==> config.mk <==
export PLATFORM = ihp-sg13g2
export DESIGN_NAME = bcd_iter_ctrl
export DESIGN_NICKNAME = d
export VERILOG_FILES = /design/src/rtl/bcd_pkg.sv /design/src/rtl/bcd_iter_step.sv /design/src/rtl/bcd_iter_ctrl.sv
export SDC_FILE = /design/constraint.sdc
export NUM_CORES = 1
export LEC_CHECK = 0
export BUFFER_PORTS_ARGS = -buffer_cell sg13g2_buf_2
export CORE_MARGIN = 17
export CORE_UTILIZATION = 45
export DETAILED_ROUTE_END_ITERATION = 8
export PLACE_DENSITY = 0.68
export SETUP_SLACK_MARGIN = 0.2
export SLEW_MARGIN = 30
export SYNTH_ARGS = -nofsm -noshare
export SYNTH_HDL_FRONTEND = slang
export SYNTH_SLANG_ARGS = --single-unit
==> constraint.sdc <==
create_clock -name i_clk -period 2.9 [get_ports i_clk]
set_clock_uncertainty 0.1 [all_clocks]
set_input_delay 0.145 -clock i_clk [delete_from_list [all_inputs] [get_ports i_clk]]
set_output_delay 0.145 -clock i_clk [all_outputs]
set_load 0.01 [all_outputs]
==> src/rtl/bcd_pkg.sv <==
// Shared types and constants for the iterative binary-to-BCD controller.
// The digit-correction helper is shared by the iteration stage.
package bcd_pkg;

  typedef enum logic [1:0] {
    IDLE  = 2'd0,
    SHIFT = 2'd1,
    DONE  = 2'd2
  } bcd_state_e;

  localparam logic [3:0] BCD_ADD3_THRESH = 4'd5;
  localparam logic [3:0] BCD_ADD3_VAL    = 4'd3;

  // Pre-shift correction so that a digit >= 5 carries properly after doubling.
  function automatic logic [3:0] bcd_add3(input logic [3:0] digit);
    if (digit >= BCD_ADD3_THRESH) begin
      bcd_add3 = digit + BCD_ADD3_VAL;
    end else begin
      bcd_add3 = digit;
    end
  endfunction

endpackage

==> src/rtl/bcd_iter_step.sv <==
// One double-dabble iteration: parallel add-3 correction of every BCD digit,
// then a left shift by one of the whole {bcd, binary} working register.
module bcd_iter_step
  import bcd_pkg::*;
#(
  parameter int DATA_W = 8,
  parameter int DIGITS = 3
) (
  input  logic [4*DIGITS+DATA_W-1:0] work,
  output logic [4*DIGITS+DATA_W-1:0] next_work
);

  localparam int W = 4 * DIGITS + DATA_W;

  logic [W-1:0] corr_s;

  // Correct each BCD digit independently; the binary part passes through.
  always_comb begin
    corr_s = work;
    for (int d = 0; d < DIGITS; d++) begin
      corr_s[DATA_W + 4*d +: 4] = bcd_add3(work[DATA_W + 4*d +: 4]);
    end
  end

  assign next_work = corr_s << 1'b1;

endmodule

==> src/rtl/bcd_iter_ctrl.sv <==
// Round-robin shared binary-to-BCD converter, one double-dabble iteration per clock.
// Optional completed-conversion counter: define BCD_ITER_CTRL_CNT_EN.
module bcd_iter_ctrl
  import bcd_pkg::*;
#(
  parameter int DATA_W = 8,
  parameter int DIGITS = 3,
  parameter int CNT_W  = 4
) (
  input  logic                  i_clk,
  input  logic                  i_rst_n,
  input  logic                  i_req0_valid,
  input  logic [DATA_W-1:0]     i_req0_data,
  output logic                  o_req0_ready,
  input  logic                  i_req1_valid,
  input  logic [DATA_W-1:0]     i_req1_data,
  output logic                  o_req1_ready,
  output logic                  o_res_valid,
  input  logic                  i_res_ready,
  output logic [4*DIGITS-1:0]   o_res_bcd,
  output logic                  o_res_id,
  output logic                  o_busy
`ifdef BCD_ITER_CTRL_CNT_EN
  ,
  output logic [15:0]           o_conv_cnt
`endif
);

  localparam int BCD_W = 4 * DIGITS;
  localparam int W     = BCD_W + DATA_W;
  localparam logic [CNT_W-1:0] CNT_ONE  = CNT_W'(1'b1);
  localparam logic [CNT_W-1:0] CNT_LAST = CNT_W'(DATA_W - 1);

  bcd_state_e         state_r;
  logic [W-1:0]       work_r;
  logic [W-1:0]       step_s;
  logic [CNT_W-1:0]   cnt_r;
  logic               ptr_r;
  logic               id_r;
  logic               res_valid_r;
  logic [BCD_W-1:0]   res_bcd_r;
  logic               busy_r;
  logic               acc_s;
  logic               gnt_id_s;
  logic [DATA_W-1:0]  data_sel_s;

  // Grant is combinational: a lone valid wins, a tie goes to the pointer.
  always_comb begin
    acc_s    = 1'b0;
    gnt_id_s = 1'b0;
    if (state_r == IDLE) begin
      acc_s = i_req0_valid | i_req1_valid;
      if (i_req0_valid && i_req1_valid) begin
        gnt_id_s = ptr_r;
      end else if (i_req1_valid) begin
        gnt_id_s = 1'b1;
      end else begin
        gnt_id_s = 1'b0;
      end
    end else begin
      acc_s    = 1'b0;
      gnt_id_s = 1'b0;
    end
    data_sel_s = gnt_id_s ? i_req1_data : i_req0_data;
  end

  assign o_req0_ready = acc_s & ~gnt_id_s;
  assign o_req1_ready = acc_s & gnt_id_s;

  bcd_iter_step #(
    .DATA_W (DATA_W),
    .DIGITS (DIGITS)
  ) u_step (
    .work      (work_r),
    .next_work (step_s)
  );

  // Control FSM, working register and registered result outputs.
  always_ff @(posedge i_clk or negedge i_rst_n) begin
    if (!i_rst_n) begin
      state_r     <= IDLE;
      work_r      <= {W{1'b0}};
      cnt_r       <= {CNT_W{1'b0}};
      ptr_r       <= 1'b0;
      id_r        <= 1'b0;
      res_valid_r <= 1'b0;
      res_bcd_r   <= {BCD_W{1'b0}};
      busy_r      <= 1'b0;
    end else begin
      case (state_r)
        IDLE: begin
          if (acc_s) begin
            work_r  <= {{BCD_W{1'b0}}, data_sel_s};
            cnt_r   <= {CNT_W{1'b0}};
            id_r    <= gnt_id_s;
            ptr_r   <= ~gnt_id_s;
            state_r <= SHIFT;
            busy_r  <= 1'b1;
          end
        end
        SHIFT: begin
          work_r <= step_s;
          cnt_r  <= cnt_r + CNT_ONE;
          if (cnt_r == CNT_LAST) begin
            state_r     <= DONE;
            res_valid_r <= 1'b1;
            res_bcd_r   <= step_s[W-1 -: BCD_W];
          end
        end
        DONE: begin
          // No accept in the handshake cycle: IDLE is entered first.
          if (i_res_ready) begin
            state_r     <= IDLE;
            res_valid_r <= 1'b0;
            busy_r      <= 1'b0;
          end
        end
        default: begin
          state_r     <= IDLE;
          res_valid_r <= 1'b0;
          busy_r      <= 1'b0;
        end
      endcase
    end
  end

  assign o_res_valid = res_valid_r;
  assign o_res_bcd   = res_bcd_r;
  assign o_res_id    = id_r;
  assign o_busy      = busy_r;

`ifdef BCD_ITER_CTRL_CNT_EN
  logic [15:0] conv_cnt_r;

  // Saturating count of result handshakes.
  always_ff @(posedge i_clk or negedge i_rst_n) begin
    if (!i_rst_n) begin
      conv_cnt_r <= 16'd0;
    end else if (res_valid_r && i_res_ready && (conv_cnt_r != 16'hFFFF)) begin
      conv_cnt_r <= conv_cnt_r + 16'd1;
    end
  end

  assign o_conv_cnt = conv_cnt_r;
`endif

endmodule

==> results of run 1 <==
sequential cells by signal (all words and copies together), names as in the netlist:
register and flops:
work_r 20, o_res_bcd 12, cnt_r 4, state_r 2, o_busy 1, o_res_id 1
o_res_valid 1, ptr_r 1
power by group through the flow:
| stage | clock network, mW | registers (mW) | logic (mW) |
|---|---|---|---|
| 6_report | 0.254 | 1.23 | 0.540 |
| 4_1_cts | 0.261 | 1.23 | 0.549 |
| 3_3_place_gp | 0 | 1.23 | 0.535 |
| 2_1_floorplan | 0 | 1.23 | 0.362 |
| 3_5_place_dp | 0 | 1.24 | 0.546 |
| 5_1_grt | 0.283 | 1.25 | 0.620 |
worst max path at each step:
stage | startpoint | cells past startpoint | end | slack (ps)
6_report | state_r[1]$_DFFE_PN0P_ | 5 | o_res_bcd[0]$_DFFE_PN0P_ | 1610
5_1_grt | state_r[1]$_DFFE_PN0P_ | 5 | o_res_bcd[0]$_DFFE_PN0P_ | 1480
4_1_cts | state_r[1]$_DFFE_PN0P_ | 5 | o_res_bcd[7]$_DFFE_PN0P_ | 1580
3_5_place_dp | state_r[1]$_DFFE_PN0P_ | 5 | o_res_bcd[4]$_DFFE_PN0P_ | 1590
3_3_place_gp | state_r[1]$_DFFE_PN0P_ | 5 | o_res_bcd[4]$_DFFE_PN0P_ | 1650
2_1_floorplan | state_r[1]$_DFFE_PN0P_ | 5 | o_res_bcd[11]$_DFFE_PN0P_ | 1650
metal layers:
metal	wire (µm)	track usage [%]	up-vias	part of all wire, %
Metal5	0	0	-	0
Metal4	133	0	0	2.1
Metal3	3031	10.07	23	48
Metal2	3089	15.35	724	49
Metal1	-	-	889	-
cell type report:
| class | count | area share [%] |
|---|---|---|
| timing repair buffer | 55 | 11.13 |
| sequential | 42 | 49.11 |
| multi-input combinational | 144 | 33.39 |
| clock buffer | 9 | 3.118 |
| inverter | 19 | 2.469 |
| clock inverter | 6 | 0.7796 |
cells by family (layout without fill, tap and decap cells):
family          count (synthesis)  count (layout)  synth area share (%)
compound gates                 74              74                 19.43
buf+inv                        28              89                 5.507
xor+xnor                        2               2                0.7938
simple gates                   60              60                 14.04
mux                             8               8                 3.969
flops                          42              42                 56.26
cells in the mapped netlist:
library cell  instances
nor2b_1               5
nor2_1               17
nor4_2                1
nand2b_2              1
mux2_1                8
a21o_1                4
a22oi_1              14
nand2_1              11
nor3_1               13
or2_1                 3
a21oi_1              20
o21ai_1              36
inv_1                19
xnor2_1               2
dfrbpq_1             42
and2_1                2
buf_1                 7
nand2b_1              6
buf_8                 2
nand4_1               1
per-stage QoR:
stage               power, mW  std cells  util [%]  area (µm²)
floorplan               1.588        214         -        3658
global route            2.152        275     53.69        4189
global placement        1.769        260     51.59        4026
CTS                     2.037        275     53.69        4189
detailed placement      1.784        260     51.59        4026
finish                  2.020        275     53.69        4189
worst max-delay path: stages, from the launching register on:
cell,delay (ps)
dfrbpq_1,190
buf_1,120
nand2b_2,140
nor4_2,220
buf_1,220
mux2_1,190
==> metrics.cfg, run 1 <==
[detailed_routing]
viasPerCell=5.949
antenna_left=0
drt_iter0_drc=78
first_pass_iters=4
routed_wl_mm=6.255
post_drt_wl_per_cell_um=22.75
vias=1636
drc=0

[synthesis]
yosysTopAreaCellShare_pct=56.26
ys_types=20
synthCells=214
synth_top_area_cell=dfrbpq_1
synth_area_um2=3658
synth_area_per_cell_um2=17.09
ys_seq_area_share_pct=56.26
synth_area_leaders=dfrbpq_1 (56%), o21ai_1 (8.9%), a21oi_1 (5.0%)
ys_warn_count=1
syn-num-nets=235
synth_seq_cells=42

[cts]
clock_latency_ps=230
cts.path.max_buffers=2
cts_resized=0
cts_setup_buffers=0
cts_sinks=42
numCtsBuffers=9
cts_hold_buf=0
cts_tree=done
h-tree-depth=3
path_clk_slew_ps=50
cts_root_buf=buf_4

[sta]
worst_pin_slew_ps=355.1
fin_tns_setup_ps=0
holdWs_ps=21.00
setup_violations=0
slew_viol_final=0
max-slew-margin-rel_pct=85.84
worst_slack_ps=1606
min_period_ps=1294
rsz0062_at_grt=false
hold_viol_final=0
max_freq_mhz=772.8
period_share_pct=44.62
drv_fanout=0

[global_routing]
antenna_found_initial=0
grt_pass1_wl_mm=10.68
grt_usage_pct=6.192
grt_pass1_vias=1805
grt_overflow_total=0
grt_max_degree=9

[worst_setup_path]
r2r_start=state_r[1]$_DFFE_PN0P_
r2r-end=o_res_bcd[0]$_DFFE_PN0P_
worst-path-max-fanout=7
worst-setup-path-type=flop to flop
worst_r2r_path_depth=5
critPathCaptureType=flop
reg2reg_slack_ps=1610
crit_required_ps=2910
arrival_ps=1310
worstSetupStartpointType=flop

[cells_and_area]
final_cell_mix=dfrbpq_1 (42), buf_2 (37), o21ai_1 (36)
layout_commonest_cell=dfrbpq_1
seq_area_um2=2058
fill_cells=453
drive_gt1_share_pct=17.45
n_antenna_cell=0
layout.nets=292
multiInputGateArea_um2=1399
syn2layout_area_growth_pct=14.53

[pwr]
clock_power_share_pct=12.6
power_density_nw_per_um2=482.1
switching_share_pct=27.13
p_leak_nw=242.6
combPwrFrac_pct=26.7
seqPwrFrac_pct=60.7
peakVddDrop_mv=2.761
switchingPower_mw=0.5479
p_int_mw=1.471

[floorplanning]
fp.dieH_um=124.2
initial_core_util_pct=46.87
io_pins=38
n_tap_cell=0
die_area_um2=15420
die_width_um=124.2
num_rows=23
core-area_um2=7804

[worst_hold_path]
holdCritStartpoint=i_req0_data[1]
holdPathEnd=work_r[1]$_DFFE_PN0P_
holdCritPathClass=primary input to flop
hold_path_depth=3

[place]
io_buffer_count=37
dpl.hpwl_mm=4.821
place_congestion=0.4941
pre_cts_slack_ps=1592

[run_status]
outcome=complete, no violations

[job]
drv_cap=0

No activity file was read; power rests on OpenSTA's default activity.
==> inputs of run 2 (changes only) <==
clock period = 1.3 ns   (was 2.9 ns; I/O delays follow)
==> run 2 against run 1 <==
  * Utilization increased by 5.5 points
  * Maximum frequency increased by 25%
  * Flip-flop and latch count is the same
  * First-iteration DRC count fell by 9.0%
  * Via count rose by 4.6%
  * Clock power grew 120%
  * Worst setup slack got worse by 1300 ps
  * Routed wire length is 3.7% higher
  * Sequential share of layout area is 4.5 points lower
  * Critical path type unchanged
  * Critical endpoint is now work_r[3]$_DFFE_PN0P_
  * Highest routed layer unchanged
==> metrics.cfg, run 2 (same netlist as run 1, synthesis figures left out) <==
[run_status]
outcome=complete, no violations

[place]
place_congestion=0.5046  ; +2.1%
postPlaceCellArea_um2=4055  ; +0.72%
pre_cts_slack_ps=142.7  ; -1449 ps
place_inst=264  ; +1.5%
dpl.hpwl_mm=4.603  ; -4.5%
io_buffer_count=37  ; unchanged

[detailed_routing]
vias=1712  ; +4.6%
antenna_left=0  ; unchanged
routed_wl_mm=6.488  ; +3.7%
drc=0  ; unchanged
post_drt_wl_per_cell_um=21.27  ; -6.5%
viasPerCell=5.613  ; -5.6%
first_pass_iters=4  ; unchanged
drt_iter0_drc=71  ; -9.0%

[worst_setup_path]
crit_slowest_cell=dfrbpq_2
r2r_start=state_r[0]$_DFFE_PN0P_
reg2reg_slack_ps=260  ; -1340 ps
worst-path-max-fanout=8  ; +1
cpPeakStageDelay_ps=220  ; about the same
crit_required_ps=1300  ; -1610 ps
cp_top_family=simple AND/OR/NAND/NOR gates
worst-setup-path-type=flop to flop
worst_r2r_path_depth=5  ; unchanged
critPathCaptureType=flop
crit_buf_inv=1  ; -1
r2r-end=work_r[3]$_DFFE_PN0P_
worstSetupStartpointType=flop
arrival_ps=1040  ; -270 ps
path_cells=nor3_1 -> or2_2 -> buf_2 -> a22oi_1 -> o21ai_1

[cells_and_area]
top_register=work_r
layoutNonFillerInstCount=305  ; +11%
drive_gt1_share_pct=20.98  ; +3.5 points
largest_reg_flops=20  ; unchanged
layout_commonest_cell=buf_2
fill_cells=411  ; -9.3%
design_area_um2=4619  ; +10%
postLayoutCoreUtil_pct=59.20  ; +5.5 points
final_cell_mix=buf_2 (44), dfrbpq_1 (40), o21ai_1 (36)
seq_area_um2=2061  ; +0.18%
multiInputGateArea_um2=1415  ; +1.2%
n_antenna_cell=0  ; unchanged
syn2layout_area_growth_pct=26.29
layout.nets=322  ; +10%

[global_routing]
grt_overflow_total=0  ; unchanged
grt_usage_pct=6.067  ; -0.13 points
grt_pass1_wl_mm=10.56  ; -1.2%
antenna_found_initial=0  ; unchanged
grt_pass1_vias=1826  ; +1.2%
grt_max_degree=9  ; unchanged

[cts]
cts_root_buf=buf_4
cts_sinks=42  ; unchanged
cts.path.max_buffers=2  ; unchanged
cts_tree=done
h-tree-depth=3  ; unchanged
clock_latency_ps=220  ; about the same
path_clk_slew_ps=40  ; about the same
numCtsBuffers=9  ; unchanged

[sta]
holdWs_ps=75.60  ; +54.60 ps
period_share_pct=79.90  ; +35 points
worst_pin_slew_ps=233.2  ; -121.9 ps
drv_fanout=0  ; unchanged
min_period_ps=1039  ; -255.2 ps
max-slew-margin-rel_pct=90.70  ; +4.9 points
slew_viol_final=0  ; unchanged
max_freq_mhz=962.7  ; +25%
rsz0062_at_grt=true
worst_slack_ps=261.3  ; -1345 ps
hold_viol_final=0  ; unchanged
setup_violations=0  ; unchanged
fin_tns_setup_ps=0  ; unchanged

[job]
drv_cap=0  ; unchanged

[pwr]
p_leak_nw=228.5  ; -5.8%
fin_total_pwr_mw=4.614  ; +130%
power_density_nw_per_um2=998.9  ; +110%
peakVddDrop_mv=4.355  ; +58%

[floorplanning]
die_width_um=124.2  ; unchanged
fp.dieH_um=124.2  ; unchanged
io_pins=38  ; unchanged
num_rows=23  ; unchanged
die_area_um2=15420  ; unchanged
initial_core_util_pct=46.87  ; unchanged
n_tap_cell=0  ; unchanged
core-area_um2=7804  ; unchanged

[worst_hold_path]
holdPathEnd=work_r[0]$_DFFE_PN0P_
holdCritStartpoint=i_req1_valid
hold_path_depth=4  ; +1
holdCritPathClass=primary input to flop

run 2: cell count changes in the layout (fill, tap and decap cells not counted), moves of 2 or more:
| cell | before | now |
|---|---|---|
| buf_1 | 18 | 21 |
| dfrbpq_1 | 42 | 40 |
| dfrbpq_2 | 0 | 2 |
| buf_2 | 37 | 44 |
| buf_4 | 9 | 11 |
| dlygate4sd3_1 | 0 | 18 |
run 2: worst register-to-register path: stages (launching register included):
cell and delay [ps]:
dfrbpq_2 220, nor3_1 160, or2_2 160, buf_2 130, a22oi_1 100, o21ai_1 40
run 2: layout make-up:
type | instances | share of cell area [%]
multi-input cells | 144 | 30.64
clock inverters | 6 | 0.7070
repair buffers | 85 | 18.93
clock buffers | 9 | 2.828
inverters | 19 | 2.278
flip-flops and latches | 42 | 44.62
run 2: routing by layer:
layer	share of wire (%)	global-route usage, %	vias to the layer above	wire length [µm]
Metal5	0	0	-	0
Metal4	0.54	0	0	35
Metal3	46	10.28	6	2982
Metal2	53	14.49	751	3470
Metal1	-	-	955	-
run 2: worst max path at each step:
stage	endpoint	cells past startpoint	slack, ps	startpoint
finish	work_r[3]$_DFFE_PN0P_	5	260	state_r[0]$_DFFE_PN0P_
global route	work_r[7]$_DFFE_PN0P_	5	180	state_r[0]$_DFFE_PN0P_
CTS	o_req0_ready	4	150	state_r[0]$_DFFE_PN0P_
detailed placement	o_res_bcd[2]$_DFFE_PN0P_	6	140	cnt_r[0]$_DFFE_PN0P_
floorplan	o_res_bcd[11]$_DFFE_PN0P_	5	50	state_r[1]$_DFFE_PN0P_
global placement	o_res_bcd[0]$_DFFE_PN0P_	4	160	cnt_r[0]$_DFFE_PN0P_
run 2: where the power goes:
| group | switching [mW] | internal (mW) |
|---|---|---|
| Clock | 0.287 | 0.268 |
| Combinational | 0.679 | 0.635 |
| Sequential | 0.260 | 2.48 |
run 2: repair_timing:
| action | CTS | global route |
|---|---|---|
| setup endpoints to repair | 28 | 29 |
| resized for setup | 6 | 10 |
| hold endpoints to repair | 12 | 0 |
| setup buffers | 0 | 8 |
| hold buffers | 18 | 0 |
| pin swaps | 0 | 5 |
